## src/rtl/csi2_packet_extractor_if.sv

```systemverilog
// Merged CSI-2 lane word stream in, payload words and packet event pulses out.
interface csi2_packet_extractor_if;
  logic [31:0] data;
  logic        data_valid;
  logic [31:0] image_data;
  logic        image_data_enable;
  logic        frame_start;
  logic        frame_end;
  logic        line_start;
  logic [15:0] packet_word_count;
  logic        truncated;

  modport master (
    output data, data_valid,
    input  image_data, image_data_enable, frame_start, frame_end,
    input  line_start, packet_word_count, truncated
  );

  modport slave (
    input  data, data_valid,
    output image_data, image_data_enable, frame_start, frame_end,
    output line_start, packet_word_count, truncated
  );
endinterface

```

## src/rtl/csi2_packet_extractor.sv

```systemverilog
// Splits the merged CSI-2 word stream into packets and forwards the selected long-packet payload.
// Latency 1 cycle, all outputs registered; no backpressure, one word per cycle.
module csi2_packet_extractor #(
  parameter logic [5:0] DATA_TYPE       = 6'h24,
  parameter logic [1:0] VIRTUAL_CHANNEL = 2'd0
) (
  input logic                    clock,
  input logic                    reset,
  csi2_packet_extractor_if.slave bus
);
  typedef enum logic [1:0] {IDLE, PAYLOAD, TRAIL, WAIT_END} state_t;

  state_t      state_q, state_d;
  logic [14:0] pay_cnt_q, pay_cnt_d;
  logic        trail_cnt_q, trail_cnt_d;
  logic [15:0] word_count_q, word_count_d;
  logic [31:0] image_data_q, image_data_d;
  logic        image_data_enable_q, image_data_enable_d;
  logic        frame_start_q, frame_start_d;
  logic        frame_end_q, frame_end_d;
  logic        line_start_q, line_start_d;
  logic        truncated_q, truncated_d;

  logic [1:0]  hdr_vc;
  logic [5:0]  hdr_dt;
  logic [15:0] hdr_wc;
  logic [14:0] hdr_words;
  logic        hdr_trail;
  logic        hdr_vc_ok;
  logic [31:0] last_mask;

  assign hdr_vc    = bus.data[7:6];
  assign hdr_dt    = bus.data[5:0];
  assign hdr_wc    = {bus.data[23:16], bus.data[15:8]};
  assign hdr_vc_ok = (hdr_vc == VIRTUAL_CHANNEL);
  assign hdr_words = {1'b0, hdr_wc[15:2]} + {14'd0, |hdr_wc[1:0]};
  // The 2-byte CRC spills into its own word only when WC mod 4 is 0 or 3.
  assign hdr_trail = (hdr_wc[1:0] == 2'd0) || (hdr_wc[1:0] == 2'd3);

  always_comb begin
    last_mask = 32'hFFFF_FFFF;
    case (word_count_q[1:0])
      2'd1:    last_mask = 32'h0000_00FF;
      2'd2:    last_mask = 32'h0000_FFFF;
      2'd3:    last_mask = 32'h00FF_FFFF;
      default: last_mask = 32'hFFFF_FFFF;
    endcase
  end

  always_comb begin
    state_d             = state_q;
    pay_cnt_d           = pay_cnt_q;
    trail_cnt_d         = trail_cnt_q;
    word_count_d        = word_count_q;
    image_data_d        = image_data_q;
    image_data_enable_d = 1'b0;
    frame_start_d       = 1'b0;
    frame_end_d         = 1'b0;
    line_start_d        = 1'b0;
    truncated_d         = 1'b0;
    case (state_q)
      IDLE: begin
        if (bus.data_valid) begin
          if (hdr_dt < 6'h10) begin
            frame_start_d = (hdr_dt == 6'h00) && hdr_vc_ok;
            frame_end_d   = (hdr_dt == 6'h01) && hdr_vc_ok;
            state_d       = WAIT_END;
          end else if ((hdr_dt == DATA_TYPE) && hdr_vc_ok) begin
            line_start_d = 1'b1;
            word_count_d = hdr_wc;
            pay_cnt_d    = hdr_words;
            trail_cnt_d  = hdr_trail;
            state_d      = (hdr_words != 15'd0) ? PAYLOAD : TRAIL;
          end else begin
            state_d = WAIT_END;
          end
        end
      end
      PAYLOAD: begin
        if (!bus.data_valid) begin
          truncated_d = 1'b1;
          state_d     = IDLE;
        end else begin
          image_data_enable_d = 1'b1;
          pay_cnt_d           = pay_cnt_q - 15'd1;
          if (pay_cnt_q == 15'd1) begin
            image_data_d = bus.data & last_mask;
            state_d      = trail_cnt_q ? TRAIL : WAIT_END;
          end else begin
            image_data_d = bus.data;
          end
        end
      end
      TRAIL: begin
        if (!bus.data_valid) begin
          truncated_d = 1'b1;
          state_d     = IDLE;
        end else begin
          trail_cnt_d = 1'b0;
          state_d     = WAIT_END;
        end
      end
      WAIT_END: begin
        if (!bus.data_valid) state_d = IDLE;
      end
      default: state_d = WAIT_END;
    endcase
  end

  // Reset lands in WAIT_END so a burst already in flight is dropped whole.
  always_ff @(posedge clock) begin
    if (reset) begin
      state_q             <= WAIT_END;
      pay_cnt_q           <= 15'd0;
      trail_cnt_q         <= 1'b0;
      word_count_q        <= 16'd0;
      image_data_q        <= 32'd0;
      image_data_enable_q <= 1'b0;
      frame_start_q       <= 1'b0;
      frame_end_q         <= 1'b0;
      line_start_q        <= 1'b0;
      truncated_q         <= 1'b0;
    end else begin
      state_q             <= state_d;
      pay_cnt_q           <= pay_cnt_d;
      trail_cnt_q         <= trail_cnt_d;
      word_count_q        <= word_count_d;
      image_data_q        <= image_data_d;
      image_data_enable_q <= image_data_enable_d;
      frame_start_q       <= frame_start_d;
      frame_end_q         <= frame_end_d;
      line_start_q        <= line_start_d;
      truncated_q         <= truncated_d;
    end
  end

  assign bus.image_data        = image_data_q;
  assign bus.image_data_enable = image_data_enable_q;
  assign bus.frame_start       = frame_start_q;
  assign bus.frame_end         = frame_end_q;
  assign bus.line_start        = line_start_q;
  assign bus.packet_word_count = word_count_q;
  assign bus.truncated         = truncated_q;
endmodule

```

## src/flat_wrapper.sv

```systemverilog
// flat-port wrapper written by rule: the top's interface ports become plain ports
module csi2_packet_extractor_flat 
#(
  parameter logic [5:0] DATA_TYPE       = 6'h24,
  parameter logic [1:0] VIRTUAL_CHANNEL = 2'd0
)
  (clock, reset, bus_data, bus_data_valid, bus_image_data, bus_image_data_enable, bus_frame_start, bus_frame_end, bus_line_start, bus_packet_word_count, bus_truncated);
  csi2_packet_extractor_if bus_i ();
  input logic clock;
  input logic reset;
  input wire logic [$bits(bus_i.data)-1:0] bus_data;
  input wire logic [$bits(bus_i.data_valid)-1:0] bus_data_valid;
  output wire logic [$bits(bus_i.image_data)-1:0] bus_image_data;
  output wire logic [$bits(bus_i.image_data_enable)-1:0] bus_image_data_enable;
  output wire logic [$bits(bus_i.frame_start)-1:0] bus_frame_start;
  output wire logic [$bits(bus_i.frame_end)-1:0] bus_frame_end;
  output wire logic [$bits(bus_i.line_start)-1:0] bus_line_start;
  output wire logic [$bits(bus_i.packet_word_count)-1:0] bus_packet_word_count;
  output wire logic [$bits(bus_i.truncated)-1:0] bus_truncated;
  assign bus_i.data = bus_data;
  assign bus_i.data_valid = bus_data_valid;
  assign bus_image_data = bus_i.image_data;
  assign bus_image_data_enable = bus_i.image_data_enable;
  assign bus_frame_start = bus_i.frame_start;
  assign bus_frame_end = bus_i.frame_end;
  assign bus_line_start = bus_i.line_start;
  assign bus_packet_word_count = bus_i.packet_word_count;
  assign bus_truncated = bus_i.truncated;
  csi2_packet_extractor #(.DATA_TYPE(DATA_TYPE), .VIRTUAL_CHANNEL(VIRTUAL_CHANNEL)) u_core (.clock(clock), .reset(reset), .bus(bus_i));
endmodule
```

## config.mk

```make
export PLATFORM = ihp-sg13g2
export DESIGN_NAME = csi2_packet_extractor_flat
export DESIGN_NICKNAME = d
export VERILOG_FILES = /design/src/rtl/csi2_packet_extractor_if.sv /design/src/rtl/csi2_packet_extractor.sv /design/src/flat_wrapper.sv
export SDC_FILE = /design/constraint.sdc
export NUM_CORES = 1
export LEC_CHECK = 0
export BUFFER_PORTS_ARGS = -buffer_cell sg13g2_buf_2
export CORE_MARGIN = 20
export CORE_UTILIZATION = 49
export DETAILED_ROUTE_END_ITERATION = 10
export PLACE_DENSITY = 0.72
export SLEW_MARGIN = 20
export SYNTH_ARGS = -nofsm -noshare
export SYNTH_HDL_FRONTEND = slang
export SYNTH_SLANG_ARGS = --single-unit
```

## constraint.sdc

```tcl
create_clock -name clock -period 2.8 [get_ports clock]
set_input_delay 0.84 -clock clock [delete_from_list [all_inputs] [get_ports clock]]
set_output_delay 0.84 -clock clock [all_outputs]
set_load 0.05 [all_outputs]
```

## ihp-sg13g2_excerpts/config.mk

```make
# From ihp-sg13g2/config.mk (excerpt)
# A value set with ?= is a default, which the design's own settings replace.
export DONT_USE_CELLS += \
sg13g2_lgcp_1 \
sg13g2_sighold \
sg13g2_slgcp_1 \
sg13g2_dfrbp_2
export CORE_MARGIN ?= 17.5
export PLACE_DENSITY ?= 0.65
export MIN_ROUTING_LAYER    ?= Metal2
export MAX_ROUTING_LAYER    ?= Metal5
```

## ihp-sg13g2_excerpts/tech.lef

```lef
# From ihp-sg13g2/lef/sg13g2_tech.lef (excerpt)
LAYER Metal2
  TYPE ROUTING ;
  DIRECTION VERTICAL ;
  PITCH 0.48 ;
  WIDTH 0.20 ;
END Metal2
LAYER Metal3
  TYPE ROUTING ;
  DIRECTION HORIZONTAL ;
  PITCH 0.42 ;
  WIDTH 0.20 ;
END Metal3
LAYER Metal4
  TYPE ROUTING ;
  DIRECTION VERTICAL ;
  PITCH 0.48 ;
  WIDTH 0.20 ;
END Metal4
LAYER Metal5
  TYPE ROUTING ;
  DIRECTION HORIZONTAL ;
  PITCH 0.42 ;
  WIDTH 0.20 ;
END Metal5
# From ihp-sg13g2/lef/sg13g2_stdcell.lef (excerpt)
SITE CoreSite
  CLASS CORE ;
  SIZE 0.48 BY 3.78 ;
END CoreSite
```

## ihp-sg13g2_excerpts/setRC.tcl

```tcl
# From ihp-sg13g2/setRC.tcl (excerpt)
# kohm/um and pF/um, for estimates until the routed wires are extracted.
set_layer_rc -layer Metal2 -resistance 2.53519E-03 -capacitance 1.69121E-04
set_layer_rc -layer Metal3 -resistance 1.54329E-03 -capacitance 1.82832E-04
set_layer_rc -layer Metal4 -resistance 6.31424E-04 -capacitance 1.66454E-04
set_layer_rc -layer Metal5 -resistance 6.84051E-04 -capacitance 8.57431E-05
set_wire_rc -signal -resistance 2.07259E-03 -capacitance 1.73072E-04
set_wire_rc -clock -resistance 2.48603E-03 -capacitance 1.44812E-04
```

## ihp-sg13g2_excerpts/cells.lib

```liberty
/* Parts of the Liberty data used for synthesis and timing (excerpt, values as in the source). It
   holds, for a selection of cell families, the type with the most instances after synthesis of run
   1. It also covers part of the worst setup path after synthesis of run 1. Delay tables are given
   for some arcs of that path. Everything else is left out. */
/* ihp-sg13g2/lib/sg13g2_stdcell_typ_1p20V_25C.lib */
library (sg13g2_stdcell_typ_1p20V_25C) {
  delay_model : table_lookup;
  capacitive_load_unit (1,pf);
  leakage_power_unit : "1pW";
  time_unit : "1ns";
  voltage_unit : "1V";
  nom_temperature : 25;
  nom_voltage : 1.2;
  operating_conditions (sg13g2_stdcell_typ_1p20V_25C) {
    process : 1;
    temperature : 25;
    voltage : 1.2;
  }
  lu_table_template (TIMING_DELAY_7x7ds1) {
    variable_1 : input_net_transition;
    variable_2 : total_output_net_capacitance;
  }
  cell (sg13g2_a21oi_1) {
    area : 9.072;
    cell_leakage_power : 114.477;
    pin (Y) {
      direction : "output";
      function : "!((A1*A2)+B1)";
      max_capacitance : 0.3;
    }
    pin (A1) {
      direction : "input";
      capacitance : 0.00301392;
    }
    pin (A2) {
      direction : "input";
      capacitance : 0.00304949;
    }
    pin (B1) {
      direction : "input";
      capacitance : 0.00287829;
    }
  }
  cell (sg13g2_buf_2) {
    area : 9.072;
    pin (X) {
      direction : "output";
      function : "A";
      max_capacitance : 0.6;
      timing () {
        related_pin : "A";
        timing_sense : positive_unate;
        timing_type : combinational;
        cell_rise (TIMING_DELAY_7x7ds1) {
          index_1 ("0.0186, 0.0966, 0.174, 0.3294, 0.6408, 1.263, 2.5074");
          index_2 ("0.001, 0.0468, 0.078, 0.1296, 0.216, 0.36, 0.6");
          values ( \
            "0.0560683, 0.126202, 0.169967, 0.241918, 0.362315, 0.562233, 0.895548", \
            "0.0935084, 0.164723, 0.20844, 0.280341, 0.400506, 0.601202, 0.934418", \
            "0.117733, 0.190429, 0.234213, 0.306203, 0.42641, 0.626761, 0.960431", \
            "0.152792, 0.229717, 0.272788, 0.344359, 0.46425, 0.664215, 0.997503", \
            "0.200937, 0.287749, 0.330368, 0.401223, 0.520785, 0.719891, 1.05289", \
            "0.26609, 0.368462, 0.411913, 0.48229, 0.601108, 0.800279, 1.13212", \
            "0.354724, 0.48041, 0.528316, 0.600564, 0.719995, 0.917843, 1.24889" \
          );
        }
      }
    }
    pin (A) {
      direction : "input";
      capacitance : 0.00261926;
    }
  }
  cell (sg13g2_dfrbpq_1) {
    area : 48.9888;
    cell_leakage_power : 510.516;
    pin (Q) {
      direction : "output";
      function : "IQ";
      max_capacitance : 0.3;
    }
    pin (CLK) {
      direction : "input";
      capacitance : 0.00276968;
    }
    pin (D) {
      direction : "input";
      capacitance : 0.00141962;
    }
    pin (RESET_B) {
      direction : "input";
      capacitance : 0.00508666;
    }
    ff (IQ,IQN) {
      clear : "RESET_B'";
      clocked_on : "CLK";
      next_state : "D";
    }
  }
  cell (sg13g2_inv_1) {
    area : 5.4432;
    cell_leakage_power : 63.0032;
    pin (Y) {
      direction : "output";
      function : "!(A)";
      max_capacitance : 0.3;
    }
    pin (A) {
      direction : "input";
      capacitance : 0.00286745;
    }
  }
  cell (sg13g2_nand2_1) {
    area : 7.2576;
    cell_leakage_power : 81.2456;
    pin (Y) {
      direction : "output";
      function : "!(A*B)";
      max_capacitance : 0.3;
      timing () {
        related_pin : "A";
        timing_sense : negative_unate;
        timing_type : combinational;
        cell_fall (TIMING_DELAY_7x7ds1) {
          index_1 ("0.0186, 0.0966, 0.174, 0.3294, 0.6408, 1.263, 2.5074");
          index_2 ("0.001, 0.0234, 0.039, 0.0648, 0.108, 0.18, 0.3");
          values ( \
            "0.0301493, 0.124142, 0.187883, 0.29313, 0.469409, 0.762919, 1.25192", \
            "0.0529312, 0.165599, 0.230177, 0.335584, 0.511926, 0.805905, 1.2946", \
            "0.0657727, 0.201198, 0.27019, 0.377409, 0.55381, 0.84744, 1.33675", \
            "0.083334, 0.257155, 0.338092, 0.455491, 0.636576, 0.930417, 1.41947", \
            "0.108238, 0.339725, 0.442995, 0.58445, 0.789091, 1.09727, 1.58804", \
            "0.142924, 0.458353, 0.594399, 0.778627, 1.03151, 1.38982, 1.91688", \
            "0.191579, 0.617376, 0.80621, 1.05328, 1.38733, 1.84044, 2.47157" \
          );
        }
      }
    }
    pin (A) {
      direction : "input";
      capacitance : 0.00288593;
    }
    pin (B) {
      direction : "input";
      capacitance : 0.00297812;
    }
  }
  cell (sg13g2_o21ai_1) {
    area : 9.072;
    cell_leakage_power : 126.64;
    pin (Y) {
      direction : "output";
      function : "!((A1+A2)*B1)";
      max_capacitance : 0.3;
    }
    pin (A1) {
      direction : "input";
      capacitance : 0.00337155;
    }
    pin (A2) {
      direction : "input";
      capacitance : 0.0033406;
    }
    pin (B1) {
      direction : "input";
      capacitance : 0.00320963;
    }
  }
}
```

# Cells and area after synthesis of run 1, for the excerpt's cell types
# synth_cell_usage
cell_type	n	total_area_um2
nand2_1	91	660.4
dfrbpq_1	71	3478.2
o21ai_1	55	499.0
a21oi_1	44	399.2
inv_1	30	163.3
buf_2	4	36.3
types not in the excerpt (24)	142	1507.7
total	437	6744.1

# Slew, load and delay along the worst setup path after synthesis of run 1
# No wires, ideal clock.
# synth_path_start
kind	input-to-reg
port_arrival_ns	0.8400
# synth_path_arcs
cell_type	arc	edges	input_transition_ns	fanout	load_cap_pF	arc_delay_ns	t_out_ns
or2_1	A->X	fall->fall	0.0000	4	0.0139	0.1228	0.9628
or4_1	B->X	fall->fall	0.0590	1	0.0026	0.2012	1.1640
buf_2	A->X	fall->fall	0.0412	9	0.0284	0.1086	1.2726
a21oi_2	A2->Y	fall->rise	0.0558	5	0.0147	0.1052	1.3778
buf_2	A->X	rise->rise	0.1001	10	0.0300	0.1398	1.5176
nand2_1	A->Y	rise->fall	0.0731	1	0.0029	0.0553	1.5729
a221oi_1	B1->Y	fall->rise	0.0396	1	0.0014	0.1063	1.6792
# synth_capture
t_arrival_ns	1.6792
required_ns	2.6620
path_slack_ns	0.9828

==> results of run 1 <==
worst min-delay path: stages, from the launching register on:
cell and delay [ns]:
dfrbpq_1 0.18, nand2_1 0.04, o21ai_1 0.04
report_power, final:
part	internal (mW)	total (mW)	switching, mW
clock	0.440	0.731	0.290
sequential	1.41	1.43	0.0146
combinational	0.0735	0.232	0.158
metrics by stage:
stage | area, um2 | util (%) | std cells | hold WS (ns) | worst slack (ns)
floorplan | 7250 | - | 507 | 0.278 | 0.983
global placement | 8050 | 60.6 | 597 | 0.271 | 0.690
detailed placement | 8050 | 60.6 | 597 | 0.276 | 0.668
CTS | 8490 | 63.9 | 623 | 0.286 | 1.01
global route | 8490 | 63.9 | 623 | 0.300 | 0.812
finish | 8490 | 63.9 | 623 | 0.283 | 0.997
worst min-delay path by stage:
stage / start / end / slack (ns) / cells after the start
after floorplan: u_core.pay_cnt_q[12] / u_core.pay_cnt_q[12] / 0.28 / 2
after global placement: u_core.bus.image_data[27] / u_core.bus.image_data[27] / 0.27 / 2
after detailed placement: u_core.bus.image_data[29] / u_core.bus.image_data[29] / 0.28 / 2
after CTS: u_core.bus.image_data[26] / u_core.bus.image_data[26] / 0.29 / 2
after global routing: u_core.bus.image_data[31] / u_core.bus.image_data[31] / 0.30 / 2
final: u_core.bus.image_data[29] / u_core.bus.image_data[29] / 0.28 / 2
state kept, by name, indices dropped and copies added, names as in the netlist:
| signal | flops |
|---|---|
| u_core.bus.frame_end | 1 |
| u_core.bus.frame_start | 1 |
| u_core.bus.image_data | 32 |
| u_core.bus.image_data_enable | 1 |
| u_core.bus.line_start | 1 |
| u_core.bus.packet_word_count | 16 |
| u_core.bus.truncated | 1 |
| u_core.pay_cnt_q | 15 |
| u_core.state_q | 2 |
| u_core.trail_cnt_q | 1 |
layout by cell type (no fill, tap or decap):
cell type	count
buf_1	25
nand3b_1	5
nor3_1	5
or4_1	5
nand2b_1	5
nand3_1	6
nor2_1	21
xor2_1	1
a21oi_2	1
a221oi_1	8
buf_2	89
or2_1	2
xnor2_1	10
nor4_1	14
a22oi_1	1
o21ai_1	55
buf_8	16
nor4_2	3
inv_1	39
dfrbpq_1	71
or3_1	4
mux2_1	1
nand2_1	91
nor2b_1	7
a21oi_1	44
and2_1	6
tiehi	71
nand4_1	9
a21o_1	5
buf_4	1
and4_1	2
logic make-up after synthesis:
kind of cell,after synthesis
compound gates,114
xor+xnor,11
buf+inv,54
flops,71
mux,1
other cells,1
simple gates,185
layer usage:
layer	track usage [%]	share of wire [%]	up-vias
Metal1	-	-	1844
Metal2	20.6	52	1595
Metal3	13.7	45	81
Metal4	0	2.7	0
Metal5	0	0	-
area by class of cell:
| type | count | area, um2 | area share (%) |
|---|---|---|---|
| clock buffers | 17 | 392 | 4.61 |
| clock inverters | 9 | 49.0 | 0.577 |
| inverters | 30 | 163 | 1.92 |
| multi-input cells | 311 | 2910 | 34.2 |
| flip-flops and latches | 71 | 3480 | 41.0 |
| tie cells | 71 | 515 | 6.07 |
| repair buffers | 114 | 989 | 11.6 |
==> key figures, run 1 <==
Routing
  – DRT antenna net count: 0
  – 1st-pass router iterations: 4
  – Vias per cell: 5.65
  – Vias after detailed routing: 3520
  – Metal3 wire len: 6760 um
  – DR WL/cell: 24.2 um
  – Drt drc: 0
  – Routed length on Metal2: 7890 um
  – Metal4 WL: 411 um
  – DRT iter0 DRCs: 166
  – Post-Route WL: 15100 um

Setup path
  – Worst Setup Start Kind: primary input
  – Crit path from: bus_data[3]
  – Max stage delay cell, worst path: or4_1
  – WS Path Type: in -> reg
  – Worst r2r src: u_core.pay_cnt_q[0]
  – CP required: 3.00 ns
  – Crit Path Max Fanout: 8
  – Crit path top cell by count: buf_1
  – CP delay by family, top: simple AND/OR/NAND/NOR gates
  – Worst stage delay on the critical path: 0.24 ns
  – Setup crit end kind: flop
  – Worst R2R End: u_core.bus.image_data[31]
  – Worst path bufs/invs: 3
  – Worst R2R Path Depth: 5
  – Worst-path cell chain: buf_2 -> or4_1 -> nor4_2 -> buf_1 -> buf_1 -> nand2_1 -> a21oi_1
  – Crit path depth: 7
  – Critical Path Sink: u_core.bus.packet_word_count[11]
  – Worst reg2reg setup slack: 1.02 ns
  – Arr. time, crit path: 2.01 ns

Logic synthesis
  – Area contributors post-synth: dfrbpq_1 52%, nand2_1 9.8%, o21ai_1 7.4%, a21oi_1 5.9%, inv_1 2.4%
  – Area share of the largest cell type after synthesis: 51.6%
  – YS warnings: 1
  – Multiplexer area fraction after synthesis: 0.269%
  – Sequential area share after synthesis: 51.6%
  – Simple-gate share of the synthesized area: 24.1%
  – Synthesized area per cell: 15.4 um2
  – XOR/XNOR share of the synthesized area: 2.37%
  – Post-synthesis compound-gate area fraction: 16.4%
  – Syn Inst Count: 437
  – Largest family of logic cells by synthesized area: simple AND/OR/NAND/NOR gates
  – FF+latch count, synth: 71
  – Most frequent cell after synthesis: nand2_1
  – Top FF cell, synth: dfrbpq_1
  – Synth cell count leaders: 91 x nand2_1, 71 x dfrbpq_1, 55 x o21ai_1
  – Synth area leader: dfrbpq_1
  – Synth cell types: 30
  – Post-Syn Area: 6740 um2

CTS
  – Reg clk slew, reported paths: 0.03 ns
  – Num CTS Buffers: 17
  – Hold buffers post-CTS: 0
  – CTS tree: built
  – H-Tree Depth: 4
  – Post-cts gate resize count: 0
  – Postcts setup bufs: 0
  – Worst skew pair latency: 0.34 ns
  – Root Driver: buf_4
  – Clock Path Buffers: 2
  – Clock Sinks: 71

Status
  – Failing checks: fanout limit
  – Outcome: finished with violations

Timing
  – Final hold viol count: 0
  – Skew final: 0.0139 ns
  – Worst slew pin tran: 0.518 ns
  – Tcrit/Tclk final: 64.4%
  – RSZ-0062 raised after global routing: no
  – Highest clock rate: 555 MHz
  – Post-route minimum period: 1.80 ns
  – Final setup violating endpoints: 0
  – Worst rel slew slack: 79.4%
  – Fin. max-slew vios: 0
  – Setup_tns: 0 ns
  – Max-fanout violation count: 1

Power and ir drop
  – Peak supply drop: 4.53 mV
  – Leak Pwr: 337 nW
  – Final Power: 2.39 mW
  – PwrDens: 282 nW/um2

Job
  – Max-cap violations: 0

GRT
  – Total track usage: 8.40%
  – Initial antenna violation count: 0
  – First-pass GRT wire length: 23100 um
  – GRT overflow: 0
  – Vias in the first global route: 3604
  – Largest net degree at the start of global routing: 17

Placed design
  – Dpl hpwl: 11900 um
  – GP Congestion: 0.547
  – I/O Buffers: 87

Floorplan
  – # rows: 30
  – Die Y: 157 um
  – Initial Utilization: 50.8%
  – Die area: 24700 um2
  – CORE AREA: 13300 um2
  – Well Taps: 0
  – Die W: 157 um
  – Boundary Pins: 88

Final layout
  – Layout area overhead: 25.9%
  – Fillers: 712
  – Share of layout cells above drive strength 1: 17.7%
  – Layout Nets: 651
  – Antenna cells: 0

Worst hold path
  – Hold Path Class: reg -> reg
Note: power is estimated with default switching activity, not from simulation.
==> run 2: changes to the inputs <==
PLACE_DENSITY = 0.75   (was 0.72)
clock period = 1.64 ns   (was 2.8 ns; I/O delays follow)
==> run 2 against run 1 <==
Against the previous run:
- the flow still finishes with violations (fanout limit)
- utilization increased by 1.5 points
- routed wire length up 4.5%
- critical path depth did not move
- largest cell class unchanged
- sequential power increased by 71%
- worst hold slack gained 0.0022 ns
- clock power grew 70%
- global-route usage grew 0.38 points
==> key figures, run 2 (synthesized netlist as in run 1, its figures left out) <==
Status
  – Outcome: finished with violations
  – Failing checks: fanout limit

Final layout
  – Final Core Density: 65.5%
  – Fillers: 701
  – Antenna cells: 0
  – Commonest non-fill, non-tap cells in the layout: 91 x nand2_1, 89 x buf_2, 71 x dfrbpq_1, 71 x tiehi, 55 x o21ai_1
  – Flip-flop count of the largest register after layout: 32
  – Layout Nets: 672
  – Layout area overhead: 28.9%
  – Layout Cells excl Fill: 644
  – Commonest non-fill, non-tap cell in the layout: nand2_1
  – Share of layout cells above drive strength 1: 17.7%

Floorplan
  – # rows: 30
  – CORE AREA: 13300 um2
  – Die area: 24700 um2
  – Well Taps: 0
  – Boundary Pins: 88
  – Die W: 157 um
  – Die Y: 157 um
  – Initial Utilization: 50.8%

GRT
  – Total track usage: 8.78%
  – Vias in the first global route: 3651
  – Largest net degree at the start of global routing: 17
  – First-pass GRT wire length: 24100 um
  – GRT overflow: 0
  – Initial antenna violation count: 0

Placed design
  – I/O Buffers: 87
  – Dpl hpwl: 12800 um
  – GP Congestion: 0.561
  – Pre-CTS setup slack: -0.0177 ns
  – Inst Count DP: 617

Routing
  – Metal4 WL: 617 um
  – Vias per cell: 5.72
  – DR WL/cell: 24.4 um
  – Routed length on Metal2: 8220 um
  – Metal3 wire len: 6900 um
  – DRT antenna net count: 0
  – 1st-pass router iterations: 4
  – DRT iter0 DRCs: 261
  – Drt drc: 0
  – Post-Route WL: 15700 um
  – Vias after detailed routing: 3682

Timing
  – Fin. max-slew vios: 0
  – Highest clock rate: 689 MHz
  – Max-fanout violation count: 1
  – Final hold viol count: 0
  – Tcrit/Tclk final: 88.5%
  – Worst rel slew slack: 87.3%
  – Post-route minimum period: 1.45 ns
  – Worst slew pin tran: 0.319 ns
  – Skew final: 0.00320 ns
  – Final setup violating endpoints: 0
  – Hold WS: 0.285 ns
  – Post-route setup slack: 0.188 ns
  – RSZ-0062 raised after global routing: no

Setup path
  – Crit Path Max Fanout: 8
  – Worst path bufs/invs: 3
  – Max stage delay cell, worst path: nor4_1
  – Setup crit end kind: flop
  – CP required: 1.85 ns
  – CP delay by family, top: buffers and inverters
  – Worst stage delay on the critical path: 0.23 ns
  – Worst-path cell chain: inv_1 -> nor4_1 -> nand4_1 -> buf_1 -> o21ai_1 -> buf_1 -> o21ai_1
  – WS Path Type: reg -> reg
  – Arr. time, crit path: 1.66 ns
  – Worst Setup Start Kind: flop

CTS
  – Clock Sinks: 71
  – Clock Path Buffers: 2
  – H-Tree Depth: 4
  – Num CTS Buffers: 17
  – Post-cts gate resize count: 0
  – CTS tree: built
  – Postcts setup bufs: 0
  – Root Driver: buf_4
  – Hold buffers post-CTS: 0
  – Reg clk slew, reported paths: 0.03 ns
  – Worst skew pair latency: 0.33 ns

Power and ir drop
  – Peak supply drop: 7.19 mV
  – Final Power: 4.10 mW
  – Leak Pwr: 328 nW
  – PwrDens: 471 nW/um2

Worst hold path
  – Hold Path Class: reg -> reg

Job
  – Max-cap violations: 0
[run 2: cell types whose count changed in the layout (fill, tap and decap cells not counted), sizes merged]
cell,change
buf,+21
[run 2: through the flow]
| step | setup TNS [ns] | area [um2] |
|---|---|---|
| floorplan | 0 | 7250 |
| global placement | 0 | 8240 |
| detailed placement | -0.0188 | 8240 |
| CTS | 0 | 8680 |
| global route | 0 | 8690 |
| finish | 0 | 8690 |
[run 2: path summary, 6_finish.rpt]
path | cells after the start | from | slack (ns) | endpoint
worst max register to register | 7 | u_core.pay_cnt_q[0] | 0.19 | u_core.bus.image_data[22]
worst min-delay path | 2 | u_core.bus.image_data[29] | 0.29 | u_core.bus.image_data[29]
worst max-delay path | 7 | u_core.pay_cnt_q[0] | 0.19 | u_core.bus.image_data[22]
worst min register to register | 2 | u_core.bus.image_data[29] | 0.29 | u_core.bus.image_data[29]
[run 2: tightest hold or removal path: stages (launching register included)]
cell,delay (ns)
dfrbpq_1,0.18
nand2_1,0.03
o21ai_1,0.04
[run 2: per-layer routing]
layer | vias up | part of all wire (%) | track usage [%]
Metal1 | 1900 | - | -
Metal2 | 1669 | 52 | 22.8
Metal3 | 113 | 44 | 13.4
Metal4 | 0 | 3.9 | 0.112
Metal5 | - | 0 | 0
[run 2: final cells by class]
cell class | instances | area (um2) | share of cell area [%]
multi-input cells | 311 | 2910 | 33.4
tie cells | 71 | 515 | 5.93
repair buffers | 135 | 1190 | 13.7
clock inverters | 9 | 49.0 | 0.564
clock buffers | 17 | 392 | 4.51
inverters | 30 | 163 | 1.88
flip-flops and latches | 71 | 3480 | 40.0
[run 2: report_power, final]
group,switching [mW],internal [mW],total (mW)
logic,0.279,0.134,0.413
clock network,0.493,0.751,1.24
registers,0.0270,2.41,2.44
total,0.799,3.30,4.10
==> run 3: changes to the inputs <==
ABC_AREA = 1   (was not set)
==> run 3 against run 2 <==
Against the previous run:
- the flow still finishes with violations (fanout limit)
- non-clock buffer count rose by 49
- sequential power is 5% higher
- routed wire length down 1.3%
- utilization rose by 3.2 points
- critical endpoint is now u_core.pay_cnt_q[14]
- highest routed layer is now Metal5
==> key figures, run 3 <==
Status
  – Outcome: finished with violations
  – Failing checks: fanout limit

Setup path
  – Worst path bufs/invs: 3
  – Max stage delay cell, worst path: nand4_1
  – CP delay by family, top: simple AND/OR/NAND/NOR gates
  – Worst stage delay on the critical path: 0.17 ns
  – Worst R2R End: u_core.pay_cnt_q[14]
  – Crit path top cell by count: nor3_2
  – Setup crit end kind: flop
  – Worst reg2reg setup slack: 0.14 ns
  – Critical Path Sink: u_core.pay_cnt_q[14]
  – CP required: 1.83 ns
  – Worst-path cell chain: buf_4 -> inv_8 -> nor3_2 -> nand4_1 -> nor3_2 -> nand4_1 -> buf_4 -> nor3_2 -> nand2_2 -> nand2_2 -> nand3_1 -> a21oi_1
  – Crit path depth: 12
  – Arr. time, crit path: 1.73 ns
  – Worst Setup Start Kind: primary input
  – WS Path Type: in -> reg
  – Crit Path Max Fanout: 5
  – Worst R2R Path Depth: 13
  – Worst r2r src: u_core.pay_cnt_q[1]
  – Crit path from: bus_data[10]

Logic synthesis
  – Area contributors post-synth: dfrbpq_1 52%, a21oi_1 9.6%, o21ai_1 9.3%, nand2_1 9.3%, inv_1 3.7%
  – Sequential area share after synthesis: 51.8%
  – Syn Inst Count: 462
  – Top FF cell, synth: dfrbpq_1
  – Area share of the largest cell type after synthesis: 51.8%
  – FF+latch count, synth: 71
  – Synth area leader: dfrbpq_1
  – Most frequent cell after synthesis: nand2_1
  – Synthesized area per cell: 14.5 um2
  – YS warnings: 1
  – Post-Syn Area: 6720 um2
  – Synth cell count leaders: 86 x nand2_1, 71 x a21oi_1, 71 x dfrbpq_1
  – Synth cell types: 27

Routing
  – Metal3 wire len: 6210 um
  – Vias after detailed routing: 3891
  – 1st-pass router iterations: 4
  – Post-Route WL: 15500 um
  – DRT iter0 DRCs: 351
  – Drt drc: 0
  – DRT antenna net count: 0
  – DR WL/cell: 21.6 um
  – Vias per cell: 5.42
  – Routed length on Metal2: 8500 um
  – Metal4 WL: 810 um

Floorplan
  – Initial Utilization: 50.8%
  – Die W: 157 um
  – # rows: 30
  – Well Taps: 0
  – Die Y: 157 um
  – CORE AREA: 13200 um2
  – Boundary Pins: 88
  – Die area: 24700 um2

Timing
  – Skew final: 0.00196 ns
  – Tcrit/Tclk final: 93.9%
  – Final setup violating endpoints: 0
  – Fin. max-slew vios: 0
  – Max-fanout violation count: 1
  – Post-route minimum period: 1.54 ns
  – Post-route setup slack: 0.100 ns
  – Worst rel slew slack: 91.7%
  – Highest clock rate: 649 MHz
  – Worst slew pin tran: 0.208 ns
  – Final hold viol count: 0

CTS
  – Num CTS Buffers: 17
  – Postcts setup bufs: 0
  – Clock Sinks: 71
  – Reg clk slew, reported paths: 0.03 ns
  – Hold buffers post-CTS: 0
  – Root Driver: buf_4
  – Worst skew pair latency: 0.33 ns
  – CTS tree: built
  – Clock Path Buffers: 2
  – H-Tree Depth: 4

Power and ir drop
  – Clock power share: 26.7%
  – Int Pwr: 3.54 mW
  – Combinational share of power: 17.5%
  – Sw Share: 23.2%
  – Switching power: 1.07 mW
  – PwrDens: 507 nW/um2
  – Leak Pwr: 299 nW
  – Peak supply drop: 7.41 mV
  – Sequential share of power: 55.9%

GRT
  – Vias in the first global route: 3864
  – Largest net degree at the start of global routing: 17
  – Total track usage: 8.71%
  – First-pass GRT wire length: 24100 um
  – Initial antenna violation count: 0
  – GRT overflow: 0

Final layout
  – Fillers: 702
  – Layout Cells excl Fill: 718
  – Share of layout cells above drive strength 1: 18.7%
  – Flip-flop count of the largest register after layout: 32
  – Layout area overhead: 35.3%
  – Commonest non-fill, non-tap cells in the layout: 97 x buf_2, 83 x nand2_1, 83 x buf_1
  – Commonest non-fill, non-tap cell in the layout: buf_2
  – Layout Nets: 746
  – Antenna cells: 0

Placed design
  – Inst Count DP: 692
  – Pre-CTS setup slack: -0.205 ns
  – Dpl hpwl: 12800 um
  – GP Congestion: 0.533
  – I/O Buffers: 87

Job
  – Max-cap violations: 0

Worst hold path
  – Hold Path Class: reg -> reg
==> run 3: cell count changes after synthesis, moves of 7 or more <==
cell / before / now
o21ai_1: 55 / 69
inv_1: 30 / 46
nor4_1: 14 / 1
nand3_1: 6 / 13
a21oi_1: 44 / 71
nor2_1: 21 / 34
==> run 3: through the flow <==
stage / cell area, um2 / TNS [ns] / hold slack (ns) / util, % / total power, mW
CTS: 9040 / 0 / 0.293 / 68.4 / 4.60
global route: 9080 / -0.00310 / 0.298 / 68.7 / 4.78
detailed placement: 8600 / -2.84 / 0.283 / 65.0 / 3.37
finish: 9080 / 0 / 0.288 / 68.7 / 4.61
global placement: 8600 / -1.53 / 0.278 / 65.0 / 3.34
floorplan: 7240 / -0.620 / 0.276 / - / 3.08
==> run 3: repair_timing <==
item / in CTS / in global routing
endpoints found under the hold margin: 0 / 0
gates resized for setup: 0 / 8
endpoints found under the setup margin: 0 / 4
==> run 3: cell families after synthesis <==
group | after synthesis | synth area share [%]
compound gates | 143 | 19.5
xor+xnor | 10 | 2.16
buf+inv | 72 | 6.65
flops | 71 | 51.8
other cells | 1 | 0.108
simple gates | 165 | 19.8
==> run 3: final cells by class <==
cell class	instances	area, um2	area share [%]
multi-input cells	318	2820	31.0
inverters	48	279	3.08
flip-flops and latches	71	3480	38.3
repair buffers	184	1550	17.1
clock buffers	17	392	4.31
clock inverters	9	49.0	0.539
tie cells	71	515	5.67
==> run 3: how the worst min path moves through the flow <==
| stage | endpoint | cells past startpoint | slack [ns] | start |
|---|---|---|---|---|
| finish | u_core.bus.packet_word_count[10] | 2 | 0.29 | u_core.bus.packet_word_count[10] |
| global route | u_core.bus.packet_word_count[9] | 2 | 0.30 | u_core.bus.packet_word_count[9] |
| CTS | u_core.bus.packet_word_count[9] | 2 | 0.29 | u_core.bus.packet_word_count[9] |
| detailed placement | u_core.bus.packet_word_count[10] | 2 | 0.28 | u_core.bus.packet_word_count[10] |
| global placement | u_core.bus.packet_word_count[9] | 2 | 0.28 | u_core.bus.packet_word_count[9] |
| floorplan | u_core.pay_cnt_q[2] | 2 | 0.28 | u_core.pay_cnt_q[2] |
==> run 3: worst reg2reg max path: stages (launching register included) <==
cell,delay (ns)
dfrbpq_1,0.21
nor2_2,0.09
nand3_1,0.11
nor2_1,0.10
nand2_1,0.10
nor2_2,0.09
nand2_2,0.07
nor2_2,0.08
nand2_2,0.08
nor3_2,0.09
nor2_1,0.05
a21oi_1,0.08
nand3_1,0.12
a21oi_1,0.10
==> run 3: metal layers <==
metal	up-vias	GRT usage (%)	share of wire, %
Metal1	2017	-	-
Metal2	1730	23.0	55
Metal5	-	0	0.013
Metal3	142	12.9	40
Metal4	2	0.113	5.2
==> run 3: power by group through the flow <==
| stage | Sequential, mW | Combinational, mW | Clock [mW] |
|---|---|---|---|
| after detailed placement | 2.60 | 0.771 | 0 |
| final | 2.57 | 0.804 | 1.23 |
| after global placement | 2.59 | 0.753 | 0 |
| after floorplan | 2.71 | 0.366 | 0 |
| after CTS | 2.57 | 0.777 | 1.25 |
| after global routing | 2.58 | 0.873 | 1.32 |
